File: src/rtl/axil_dma_regs.sv
// AXI4-Lite register block for a simple DMA core: descriptor, control, status.
// Optional byte strobes: define AXIL_DMA_REGS_WSTRB_EN.
module axil_dma_regs #(
    parameter int          ADDR_WIDTH = 32,
    parameter int          DATA_WIDTH = 32,
    parameter logic [31:0] VERSION    = 32'h0001_0000
) (
    input  logic                    clk,
    input  logic                    rst,
    input  logic                    awvalid,
    output logic                    awready,
    input  logic [ADDR_WIDTH-1:0]   awaddr,
    input  logic                    wvalid,
    output logic                    wready,
    input  logic [DATA_WIDTH-1:0]   wdata,
    input  logic [DATA_WIDTH/8-1:0] wstrb,
    output logic                    bvalid,
    input  logic                    bready,
    output logic [1:0]              bresp,
    input  logic                    arvalid,
    output logic                    arready,
    input  logic [ADDR_WIDTH-1:0]   araddr,
    output logic                    rvalid,
    input  logic                    rready,
    output logic [DATA_WIDTH-1:0]   rdata,
    output logic [1:0]              rresp,
    output logic                    dma_start,
    output logic [31:0]             src_addr,
    output logic [31:0]             dst_addr,
    output logic [31:0]             xfer_len,
    input  logic                    dma_busy,
    input  logic                    dma_done,
    output logic                    irq
);

    localparam logic [1:0] OKAY   = 2'b00;
    localparam logic [1:0] SLVERR = 2'b10;

    logic                    rdy_q, rdy_d;
    logic                    aw_held_q, aw_held_d;
    logic [ADDR_WIDTH-1:0]   awaddr_q, awaddr_d;
    logic                    w_held_q, w_held_d;
    logic [DATA_WIDTH-1:0]   wdata_q, wdata_d;
    logic                    bvalid_q, bvalid_d;
    logic [1:0]              bresp_q, bresp_d;
    logic                    rvalid_q, rvalid_d;
    logic [1:0]              rresp_q, rresp_d;
    logic [DATA_WIDTH-1:0]   rdata_q, rdata_d;
    logic                    irq_en_q, irq_en_d;
    logic                    done_q, done_d;
    logic                    busy_q, busy_d;
    logic                    start_q, start_d;
    logic [31:0]             src_q, src_d;
    logic [31:0]             dst_q, dst_d;
    logic [31:0]             len_q, len_d;

    logic                    commit;
    logic [2:0]              w_idx;
    logic                    w_ok;
    logic [2:0]              r_idx;
    logic                    r_map;
    logic [31:0]             rd_val;
    logic [31:0]             mask;
    logic                    w1c;
    logic                    unused_bits;

`ifdef AXIL_DMA_REGS_WSTRB_EN
    logic [DATA_WIDTH/8-1:0] wstrb_q, wstrb_d;
    assign unused_bits = ^{awaddr_q[1:0], araddr[1:0]};
`else
    assign unused_bits = ^{awaddr_q[1:0], araddr[1:0], wstrb};
`endif

    function automatic logic [31:0] merge(input logic [31:0] old_v,
                                          input logic [31:0] new_v,
                                          input logic [31:0] m);
        return (old_v & ~m) | (new_v & m);
    endfunction

    // Readies are held low until the first edge after reset releases.
    assign awready   = rdy_q && !aw_held_q && !bvalid_q;
    assign wready    = rdy_q && !w_held_q && !bvalid_q;
    assign arready   = rdy_q && !rvalid_q;
    assign bvalid    = bvalid_q;
    assign bresp     = bresp_q;
    assign rvalid    = rvalid_q;
    assign rresp     = rresp_q;
    assign rdata     = rdata_q;
    assign dma_start = start_q;
    assign src_addr  = src_q;
    assign dst_addr  = dst_q;
    assign xfer_len  = len_q;
    assign irq       = done_q && irq_en_q;

    assign commit = aw_held_q && w_held_q && !bvalid_q;
    assign w_idx  = awaddr_q[4:2];
    assign w_ok   = (awaddr_q[ADDR_WIDTH-1:5] == '0) && (w_idx < 3'd5);
    assign r_idx  = araddr[4:2];
    assign r_map  = (araddr[ADDR_WIDTH-1:5] == '0) && (r_idx < 3'd6);

    // Byte-enable mask applied to the committed write data.
    always_comb begin
        mask = '1;
`ifdef AXIL_DMA_REGS_WSTRB_EN
        for (int i = 0; i < 4; i++) begin
            mask[8*i +: 8] = {8{wstrb_q[i]}};
        end
`endif
    end

    // Read mux over the current (pre-edge) register values.
    always_comb begin
        rd_val = '0;
        if (r_map) begin
            unique case (1'b1)
                (r_idx == 3'd0): rd_val = {30'b0, irq_en_q, 1'b0};
                (r_idx == 3'd1): rd_val = {30'b0, done_q, busy_q};
                (r_idx == 3'd2): rd_val = src_q;
                (r_idx == 3'd3): rd_val = dst_q;
                (r_idx == 3'd4): rd_val = len_q;
                default:         rd_val = VERSION;
            endcase
        end
    end

    // Next state: channel handshakes, write commit, status and read capture.
    always_comb begin
        rdy_d     = 1'b1;
        aw_held_d = aw_held_q;
        awaddr_d  = awaddr_q;
        w_held_d  = w_held_q;
        wdata_d   = wdata_q;
`ifdef AXIL_DMA_REGS_WSTRB_EN
        wstrb_d   = wstrb_q;
`endif
        bvalid_d  = bvalid_q;
        bresp_d   = bresp_q;
        rvalid_d  = rvalid_q;
        rresp_d   = rresp_q;
        rdata_d   = rdata_q;
        irq_en_d  = irq_en_q;
        busy_d    = dma_busy;
        start_d   = 1'b0;
        src_d     = src_q;
        dst_d     = dst_q;
        len_d     = len_q;
        w1c       = 1'b0;

        if (awvalid && awready) begin
            aw_held_d = 1'b1;
            awaddr_d  = awaddr;
        end
        if (wvalid && wready) begin
            w_held_d = 1'b1;
            wdata_d  = wdata;
`ifdef AXIL_DMA_REGS_WSTRB_EN
            wstrb_d  = wstrb;
`endif
        end
        if (bvalid_q && bready) begin
            bvalid_d = 1'b0;
        end

        if (commit) begin
            aw_held_d = 1'b0;
            w_held_d  = 1'b0;
            bvalid_d  = 1'b1;
            bresp_d   = w_ok ? OKAY : SLVERR;
            if (w_ok) begin
                unique case (1'b1)
                    (w_idx == 3'd0): begin
                        if (mask[1]) irq_en_d = wdata_q[1];
                        start_d = mask[0] && wdata_q[0] &&
                                  !dma_busy && (len_q != '0);
                    end
                    (w_idx == 3'd1): w1c = mask[1] && wdata_q[1];
                    (w_idx == 3'd2): src_d = merge(src_q, wdata_q, mask);
                    (w_idx == 3'd3): dst_d = merge(dst_q, wdata_q, mask);
                    default:         len_d = merge(len_q, wdata_q, mask);
                endcase
            end
        end

        // A done pulse wins over a coincident clear.
        done_d = dma_done ? 1'b1 : (w1c ? 1'b0 : done_q);

        if (rvalid_q && rready) begin
            rvalid_d = 1'b0;
        end
        if (arvalid && arready) begin
            rvalid_d = 1'b1;
            rdata_d  = rd_val;
            rresp_d  = r_map ? OKAY : SLVERR;
        end
    end

    // State registers; reset drops any in-flight transaction.
    always_ff @(posedge clk or posedge rst) begin
        if (rst) begin
            rdy_q     <= 1'b0;
            aw_held_q <= 1'b0;
            awaddr_q  <= '0;
            w_held_q  <= 1'b0;
            wdata_q   <= '0;
`ifdef AXIL_DMA_REGS_WSTRB_EN
            wstrb_q   <= '0;
`endif
            bvalid_q  <= 1'b0;
            bresp_q   <= '0;
            rvalid_q  <= 1'b0;
            rresp_q   <= '0;
            rdata_q   <= '0;
            irq_en_q  <= 1'b0;
            done_q    <= 1'b0;
            busy_q    <= 1'b0;
            start_q   <= 1'b0;
            src_q     <= '0;
            dst_q     <= '0;
            len_q     <= '0;
        end else begin
            rdy_q     <= rdy_d;
            aw_held_q <= aw_held_d;
            awaddr_q  <= awaddr_d;
            w_held_q  <= w_held_d;
            wdata_q   <= wdata_d;
`ifdef AXIL_DMA_REGS_WSTRB_EN
            wstrb_q   <= wstrb_d;
`endif
            bvalid_q  <= bvalid_d;
            bresp_q   <= bresp_d;
            rvalid_q  <= rvalid_d;
            rresp_q   <= rresp_d;
            rdata_q   <= rdata_d;
            irq_en_q  <= irq_en_d;
            done_q    <= done_d;
            busy_q    <= busy_d;
            start_q   <= start_d;
            src_q     <= src_d;
            dst_q     <= dst_d;
            len_q     <= len_d;
        end
    end

endmodule

File: config.mk
export PLATFORM = asap7
export DESIGN_NAME = axil_dma_regs
export DESIGN_NICKNAME = d
export VERILOG_FILES = /design/src/rtl/axil_dma_regs.sv
export SDC_FILE = /design/constraint.sdc
export NUM_CORES = 1
export LEC_CHECK = 0
export BUFFER_PORTS_ARGS = -buffer_cell BUFx2_ASAP7_75t_R
export CAP_MARGIN = 20
export CORE_MARGIN = 1.5
export CORE_UTILIZATION = 45
export CORNER = BC
export DETAILED_ROUTE_END_ITERATION = 10
export PLACE_DENSITY = 0.69
export SYNTH_ARGS = -nofsm -noshare
export SYNTH_HDL_FRONTEND = slang
export SYNTH_SLANG_ARGS = --single-unit
File: constraint.sdc
# times in ps, capacitances in fF
create_clock -name clk -period 770 [get_ports clk]
set_clock_uncertainty 5 [all_clocks]
set_input_delay 38.5 -clock clk [delete_from_list [all_inputs] [get_ports clk]]
set_output_delay 38.5 -clock clk [all_outputs]
set_load 5 [all_outputs]
# Word level (Yosys, flattened, before mapping)
# Cells that the tools add are included.
# op_classes
eq_ne	7
n_bitwise	1
n_lt_le_gt_ge	2
n_mux	20
reduce_logical	37
# op_table
operator	count
$pmux W32 S5	1
$logic_not A27 Y1	2
$mux W32	1
$reduce_bool A32 Y1	1
$logic_and A1 B1 Y1	17
$mux W1	16
$eq A3 B2 Y1 const B	4
$reduce_and A3 Y1	4
$reduce_bool A2 Y1	5
$eq A3 B1 Y1 const B	2
$logic_not A3 Y1	2
$lt A3 B3 Y1 const B	2
$logic_not A1 Y1	5
$mux W2	2
$reduce_or A4 Y1	1
$eq A3 B3 Y1 const B	1
$not A1 Y1	1
# word_totals
out_inout_bits	139
input_bits	109
ff_bits	205
word_cells	84

# Logic depth before layout (Yosys ltp)
# Gate-level depths: netlist of the first run.
# depth
ltp_word	6
ltp_mapped	8
depth_no_buf	5

# Least setup slack after synthesis of the first run
# OpenSTA, ideal clock, no wires.
# synth_timing
path_type	reg-to-reg
from	register rvalid_q, in the netlist rvalid
to	register rdata_q[10], in the netlist rdata[10]
t_arrival_ps	207.8
n_path_buf	2
stages_incl_launch_ff	8
setup_time_ps	15.7
synth_period_minus_slack_ps	228.5
t_required_ps	749.3
slack_ps	541.5
path_cell_list	DFFASRHQNx1 INVx2 OR3x1 OR5x1 OR3x1 BUFx6f BUFx12f OAI22x1
# synth_via
elab_chain_len	3
# synth_lines
item	line_no	text
start: declaration	46	logic rvalid_q, rvalid_d;
start signal: assignment	231	rvalid_q <= rvalid_d;
$logic_not A1 Y1	83	assign arready = rdy_q && !rvalid_q;
$logic_and A1 B1 Y1	83	
$logic_and A1 B1 Y1	190	if (arvalid && arready) begin
end signal: assignment	233	rdata_q <= rdata_d;
end: declaration	48	logic [DATA_WIDTH-1:0] rdata_q, rdata_d;
# Every way passes these cells.
# A chain may end at the register's enable or synchronous reset.

# Final worst setup path of the first run
# layout_timing
from	register awaddr_q[24]
to	register src_q[19], in the netlist src_addr[19]
# layout_via
elab_chain_len	3
# layout_lines
item	line_no	text
start: declaration	41	logic [ADDR_WIDTH-1:0] awaddr_q, awaddr_d;
start signal: assignment	223	awaddr_q <= awaddr_d;
$logic_not A27 Y1	97	assign w_ok = (awaddr_q[ADDR_WIDTH-1:5] == '0) && (w_idx < 3'd5);
$logic_and A1 B1 Y1	97	
$reduce_and A3 Y1 (no line)	-	
end signal: assignment	238	src_q <= src_d;
end: declaration	53	logic [31:0] src_q, src_d;
# Every way passes these cells.

==> impl_metrics.env, run 1 <==
export IMPL_portBuffers=237
export IMPL_r2r_end="src_addr[19]$_DFFE_PP0P_"
export IMPL_cts_reportedPaths_clkPinSlew_ps=12
export IMPL_synth_distinct_cells=29
export IMPL_drive_gt1_share_pct=46.98
export IMPL_drc=0
export IMPL_worstHoldEndpoint="rdata[31]$_DFFE_PP0P_"
export IMPL_die_h_um=20.83
export IMPL_finalMaxSlewViolations=0
export IMPL_maxSlewHeadroom_pct=30.08
export IMPL_grt_max_degree=71
export IMPL_fin_crit_sh_pct=41.23
export IMPL_initial_core_util_pct=45.88
export IMPL_drv_cap=0
export IMPL_worst_r2r_setup_slack_ps=452
export IMPL_critPathMaxStageDelay_ps=46
export IMPL_wl_per_cell_um=2.287
export IMPL_min_path_type="in2reg"
export IMPL_drtPass1Iterations=4
export IMPL_gp_congestion=0.5475
export IMPL_critPathArrivalTime_ps=365
export IMPL_final_area_um2=189.9
export IMPL_power_w=0.001131
export IMPL_power_leakage_nw=92.97
export IMPL_root_buffer="BUFx4"
export IMPL_crit_chain="AND4x1 > AND5x1 > NAND3x2 > BUFx3 > OA21x2 > AOI21x1"
export IMPL_core_rowCount=65
export IMPL_numCtsBuffers=24
export IMPL_holdPathStages=4
export IMPL_cts_tree="built"
export IMPL_syn_inst=916
export IMPL_syn_to_final_growth_pct=32.74
export IMPL_dieArea_um2=433.8
export IMPL_pre_cts_slack_ps=445.2
export IMPL_p_per_area_mw_per_mm2=5955
export IMPL_dp_hpwl_mm=2.484
export IMPL_start_kind="register"
export IMPL_fmax_mhz=3150
export IMPL_peakVddDrop_mv=2.016
export IMPL_reg2regPathDepth=6
export IMPL_finalSetupViolCount=0
export IMPL_ys_warn_count=1
export IMPL_rr_startpoint="awaddr_q[24]$_DFFE_PP0P_"
export IMPL_antenna_cells=0
export IMPL_cp_end_kind="register"
export IMPL_overflow=0
export IMPL_pin_count=248
export IMPL_rsz0062_at_grt="no"
export IMPL_clockBufferDepth=3
export IMPL_status="finished, final reports clean"
export IMPL_grt_pass1_wl_mm=5.793
export IMPL_layout_min_cycle_time_ps=317.5
export IMPL_holdWs_ps=3.621
export IMPL_required_ps=817
export IMPL_drt_iter0_markers=273
export IMPL_clock_latency_ps=72
export IMPL_synth_area_um2=143.1
export IMPL_vias_per_cell=6.795
export IMPL_final_antenna_net_count=0
export IMPL_layout_setup_ws_ps=452.5
export IMPL_synth_seq_cells=201
export IMPL_post_cts_resized=0
export IMPL_vias=11360
export IMPL_core_um2=311.8
export IMPL_hold_violations=0
export IMPL_crit_fanout=70
export IMPL_syn_area_per_cell_um2=0.1562
export IMPL_fin_nets=1634
export IMPL_worst_slew_pin_slew_ps=223.7
export IMPL_die_x_um=20.83
export IMPL_finalWirelength_mm=3.822
export IMPL_cts_sinks=201
export IMPL_hold_start="araddr[20]"
export IMPL_dpl_cell_area_um2=168.7
export IMPL_startpoint="awaddr_q[24]$_DFFE_PP0P_"
export IMPL_grt_pass1_vias=10640
export IMPL_setup_tns_ps=0
export IMPL_crit_path_top_delay_cell="DFFASRHQNx1"
export IMPL_h_tree_depth=1
export IMPL_grt_usage_pct=10.36
export IMPL_crit_type="reg2reg"
export IMPL_yosysSeqAreaShare_pct=53.26
-- placed cells by master (no fill, tap or decap) --
cell	netlist	layout
DFFASRHQNx1	201	201
OA21x2	161	161
INVx3	0	1
NAND3x2	0	1
NAND3x1	2	1
TIEHIx1	1	202
BUFx3	10	8
OR3x1	4	4
INVx5	0	1
BUFx4	0	3
AO22x1	4	4
AND5x2	1	1
BUFx2	58	451
NOR2x1	8	8
NAND2x2	0	2
OAI21x1	3	3
AND4x1	13	13
AND3x1	8	8
INVx1	143	142
AND3x2	1	1
AOI21x1	100	100
TIELOx1	1	2
AOI22x1	1	1
OR5x1	2	2
AND2x2	11	11
OA22x2	52	52
INVx2	1	1
BUFx16f	0	1
AO21x1	17	17
OR4x1	6	6
BUFx8	0	28
BUFx12	0	1
OAI22x1	30	30
NAND2x1	67	65
AND5x1	8	8
-- metrics by stage --
step | cells | util (%)
6_report | 1671 | 60.90
2_1_floorplan | 1118 | -
3_3_place_gp | 1423 | 54.02
3_5_place_dp | 1424 | 54.12
5_1_grt | 1671 | 60.90
4_1_cts | 1665 | 60.76
-- flip-flops by register name (all words and copies together) (netlist names) --
signal     cells
w_held_q       1
busy_q         1
src_addr      32
aw_held_q      1
xfer_len      32
rdy_q          1
awaddr_q      30
rresp          1
dst_addr      32
bresp          1
rvalid         1
done_q         1
wdata_q       32
dma_start      1
bvalid         1
irq_en_q       1
rdata         32
-- where the power goes --
| group | switching [W] | leakage, nW | total (W) | internal [W] |
|---|---|---|---|---|
| Combinational | 0.000127 | 66.1 | 0.000311 | 0.000184 |
| Clock | 0.000139 | 5.19 | 0.000336 | 0.000197 |
| Sequential | 0.000101 | 21.6 | 0.000484 | 0.000383 |
| Total | 0.000367 | 93.0 | 0.00113 | 0.000764 |
-- routing by layer --
layer / vias up / routed length [um] / GRT usage [%]
M6: 0 / 0 / 0
M7: - / 0 / 0
M3: 825 / 1890 / 21.79
M5: 0 / 165 / 2.526
M1: 4100 / - / -
M4: 161 / 420 / 3.048
M2: 6269 / 1346 / 23.10
-- critical path: cells and delay by family, from the launching register on --
family	cells	cell delay (ps)
AOI/OAI and AO/OA	2	49
buffers and inverters	1	44
and+or+nand+nor	3	93
DFF	1	46
-- synth_stat cells, drive strengths merged --
cell / n / area, um2
AND5: 9 / 1.225
OR4: 6 / 0.6124
OR5: 2 / 0.2333
AOI22: 1 / 0.1458
OAI21: 3 / 0.3499
TIEHI: 1 / 0.04374
AO21: 17 / 1.487
NAND3: 2 / 0.3208
AND4: 13 / 1.327
NAND2: 67 / 5.861
OR3: 4 / 0.3499
NOR2: 8 / 0.6998
OA21: 161 / 16.43
BUF: 70 / 5.511
AO22: 4 / 0.5249
TIELO: 1 / 0.04374
OAI22: 30 / 4.374
AND3: 9 / 0.8019
INV: 144 / 6.313
AOI21: 100 / 11.66
OA22: 52 / 7.582
AND2: 11 / 0.9623
DFFASRHQN: 201 / 76.20
-- repair_timing --
action	CTS	global route
setup buffers	0	0
hold endpoints to repair	106	7
hold buffers	199	6
-- worst max path at each step --
stage / to / slack [ps] / cells after the start
3_5_place_dp: rdata[15]$_DFFE_PP0P_ / 445 / 5
6_report: src_addr[19]$_DFFE_PP0P_ / 452 / 6
4_1_cts: dst_addr[22]$_DFFE_PP0P_ / 463 / 6
3_3_place_gp: rdata[14]$_DFFE_PP0P_ / 447 / 5
2_1_floorplan: aw_held_q$_DFFE_PP0P_ / 346 / 1
5_1_grt: dst_addr[25]$_DFFE_PP0P_ / 451 / 6
-- cells by family (layout without fill, tap and decap cells) --
logic type / count (synthesis) / after routing / synth area share (%)
buf+inv: 214 / 637 / 8.265
other cells: 2 / 204 / 0.06115
simple gates: 131 / 131 / 8.663
compound gates: 368 / 368 / 29.75
flops: 201 / 201 / 53.26
-- cell type report --
cell class / instances / area, um2
fillers: 1687 / 121.9
flip-flops and latches: 201 / 76.20
multi-input cells: 499 / 55.20
repair buffers: 451 / 33.24
tie cells: 204 / 8.923
inverters: 144 / 6.342
clock buffers: 41 / 6.094
well taps: 130 / 3.791
clock inverters: 1 / 0.1021
(Power assumes the default switching activity.)
==> inputs of run 2 (changes only) <==
--- a/config.mk
+++ b/config.mk
@@ -5,6 +5,7 @@
 export SDC_FILE = /design/constraint.sdc
 export NUM_CORES = 1
 export LEC_CHECK = 0
+export ABC_AREA = 1
 export BUFFER_PORTS_ARGS = -buffer_cell BUFx2_ASAP7_75t_R
 export CAP_MARGIN = 20
 export CORE_MARGIN = 1.5
==> constraint.sdc (replaced) <==
# times in ps, capacitances in fF
create_clock -name clk -period 319 [get_ports clk]
set_clock_uncertainty 5 [all_clocks]
set_input_delay 15.95 -clock clk [delete_from_list [all_inputs] [get_ports clk]]
set_output_delay 15.95 -clock clk [all_outputs]
set_load 5 [all_outputs]
==> run 2 against run 1 <==
Die area rose by 8.0%. Hold slack improved by 1.0 ps. Sequential share of layout area fell by 4.3 points.
==> impl_metrics.env, run 2 <==
export IMPL_status="finished, final reports clean"
export IMPL_synth_common_cells="250 x NOR2x1, 201 x DFFASRHQNx1, 185 x INVx1, 100 x AOI21x1, 98 x AO21x1"
export IMPL_syn_inst=1113
export IMPL_hold_violations=0
export IMPL_netlist_top_cell_by_area="DFFASRHQNx1"
export IMPL_grt_pass1_vias=12320
export IMPL_worst_slew_pin_slew_ps=134.9
export IMPL_final_antenna_net_count=0
export IMPL_core_um2=342.0
export IMPL_fin_nets=1964
export IMPL_pwr_share_comb_pct=38.1
export IMPL_synth_seq_cells=201
export IMPL_ys_warn_count=1
export IMPL_yosysSeqAreaShare_pct=48.70
export IMPL_layout_commonest_cell="BUFx2"
export IMPL_dp_hpwl_mm=2.893
export IMPL_setup_tns_ps=0
export IMPL_post_cts_setup_buffers=0
export IMPL_grt_max_degree=43
export IMPL_clock_latency_ps=72
export IMPL_fmax_mhz=3731
export IMPL_power_frac_seq_pct=34.8
export IMPL_root_buffer="BUFx4"
export IMPL_vias_per_cell=6.594
export IMPL_syn_to_final_growth_pct=35.89
export IMPL_critPathArrivalTime_ps=247
export IMPL_h_tree_depth=1
export IMPL_finalSetupViolCount=0
export IMPL_grt_usage_pct=11.38
export IMPL_die_x_um=21.65
export IMPL_die_h_um=21.65
export IMPL_drive_gt1_share_pct=34.28
export IMPL_ys_dominant_reg_cell="DFFASRHQNx1"
export IMPL_switching_share_pct=37.44
export IMPL_mostFrequentLayoutCells="564 x BUFx2, 250 x NOR2x1, 202 x TIEHIx1"
export IMPL_finalWirelength_mm=4.454
export IMPL_portBuffers=237
export IMPL_async_flop_share_pct=100.0
export IMPL_pwr_share_clk_pct=27.1
export IMPL_gp_congestion=0.5672
export IMPL_wl_per_cell_um=2.224
export IMPL_yosys_area_top_type_share_pct=48.70
export IMPL_synth_most_common_cell="NOR2x1"
export IMPL_holdWs_ps=4.657
export IMPL_vias=13210
export IMPL_drt_iter0_markers=267
export IMPL_start_kind="register"
export IMPL_numCtsBuffers=24
export IMPL_antenna_cells=0
export IMPL_syn_area_per_cell_um2=0.1406
export IMPL_power_leakage_nw=104.4
export IMPL_synth_area_um2=156.5
export IMPL_cts_sinks=201
export IMPL_p_int_w=0.001793
export IMPL_drtPass1Iterations=4
export IMPL_cp_end_kind="primary output"
export IMPL_required_ps=298
export IMPL_crit_fanout=19
export IMPL_rsz0062_at_grt="no"
export IMPL_maxSlewHeadroom_pct=57.84
export IMPL_fin_crit_sh_pct=84.02
export IMPL_clockBufferDepth=3
export IMPL_p_per_area_mw_per_mm2=13480
export IMPL_initial_core_util_pct=45.75
export IMPL_overflow=0
export IMPL_synthTopCellsByArea="DFFASRHQNx1 49%, NOR2x1 14%, AOI21x1 7.5%"
export IMPL_synth_distinct_cells=23
export IMPL_finalMaxSlewViolations=0
export IMPL_dieArea_um2=468.6
export IMPL_pin_count=248
export IMPL_crit_type="reg2out"
export IMPL_cts_tree="built"
export IMPL_grt_pass1_wl_mm=6.706
export IMPL_min_path_type="in2reg"
export IMPL_cts_reportedPaths_clkPinSlew_ps=13
export IMPL_core_rowCount=68
export IMPL_peakVddDrop_mv=5.680
export IMPL_drv_cap=0
export IMPL_drc=0
export IMPL_layout_min_cycle_time_ps=268.0
export IMPL_power_switching_w=0.001073
-- run 2: cell families after synthesis --
logic type,count (synthesis),share of synthesized area [%]
buffers and inverters,257,9.104
AOI/OAI and AO/OA,268,19.84
other,2,0.05591
DFF,201,48.70
and+or+nand+nor,385,22.31
-- run 2: worst paths after layout --
check / startpoint / to / slack, ps / cells past startpoint
min reg2reg: bresp[1]$_DFFE_PP0P_ / bresp[1]$_DFFE_PP0P_ / 36 / 1
min: arvalid / rdata[23]$_DFFE_PP0P_ / 5 / 5
max reg2reg: bvalid$_DFFE_PP0P_ / src_addr[16]$_DFFE_PP0P_ / 61 / 7
min in group asynchronous: rst / rdata[27]$_DFFE_PP0P_ / 10 / 6
max: rvalid$_DFFE_PP0P_ / arready / 51 / 4
max in group asynchronous: rst / src_addr[30]$_DFFE_PP0P_ / 230 / 7
-- run 2: worst max-delay path: stages (launching register included) --
cell         delay [ps]
DFFASRHQNx1          43
INVx1                15
NOR2x1               40
BUFx3                37
BUFx2                30
-- run 2: layout make-up --
class                   count  area, um2
fillers                  1799      129.4
flip-flops and latches    201      76.20
multi-input cells         653      65.95
repair buffers            585      43.78
tie cells                 204      8.923
inverters                 186      8.194
clock buffers              38      5.628
well taps                 136      3.966
-- run 2: power by group through the flow --
stage / Sequential (W) / Clock (W) / Combinational [W]
global placement: 0.00100 / 0 / 0.000810
finish: 0.000997 / 0.000777 / 0.00109
detailed placement: 0.00101 / 0 / 0.000814
global route: 0.00100 / 0.000808 / 0.00114
floorplan: 0.00100 / 0 / 0.000704
CTS: 0.000992 / 0.000777 / 0.00107
-- run 2: per-layer routing --
layer / vias up / wire, um / GRT usage (%) / part of all wire (%)
M5: 2 / 171 / 2.376 / 3.8
M4: 186 / 551 / 2.832 / 12
M3: 1010 / 2256 / 24.82 / 51
M1: 4812 / - / - / -
M7: - / 0 / 0 / 0
M6: 0 / 0 / 0 / 0
M2: 7197 / 1474 / 25.22 / 33
-- run 2: metrics by stage --
step                      power (W)  instance area [um2]  cells  util, %  setup WS [ps]
after global routing       0.002948                212.6   2003    62.17          36.93
after detailed placement   0.001821                183.8   1647    53.74          74.55
after global placement     0.001813                183.8   1647    53.74          77.17
final                      0.002867                212.6   2003    62.17          50.98
after CTS                  0.002838                212.6   2003    62.17          49.47
after floorplan            0.001704                165.3   1315        -          104.9
-- run 2: timing repair --
action                                 4_1_cts  5_1_grt
endpoints found under the hold margin      169        0
gates resized for setup                      0        0
hold buffers                               318        0
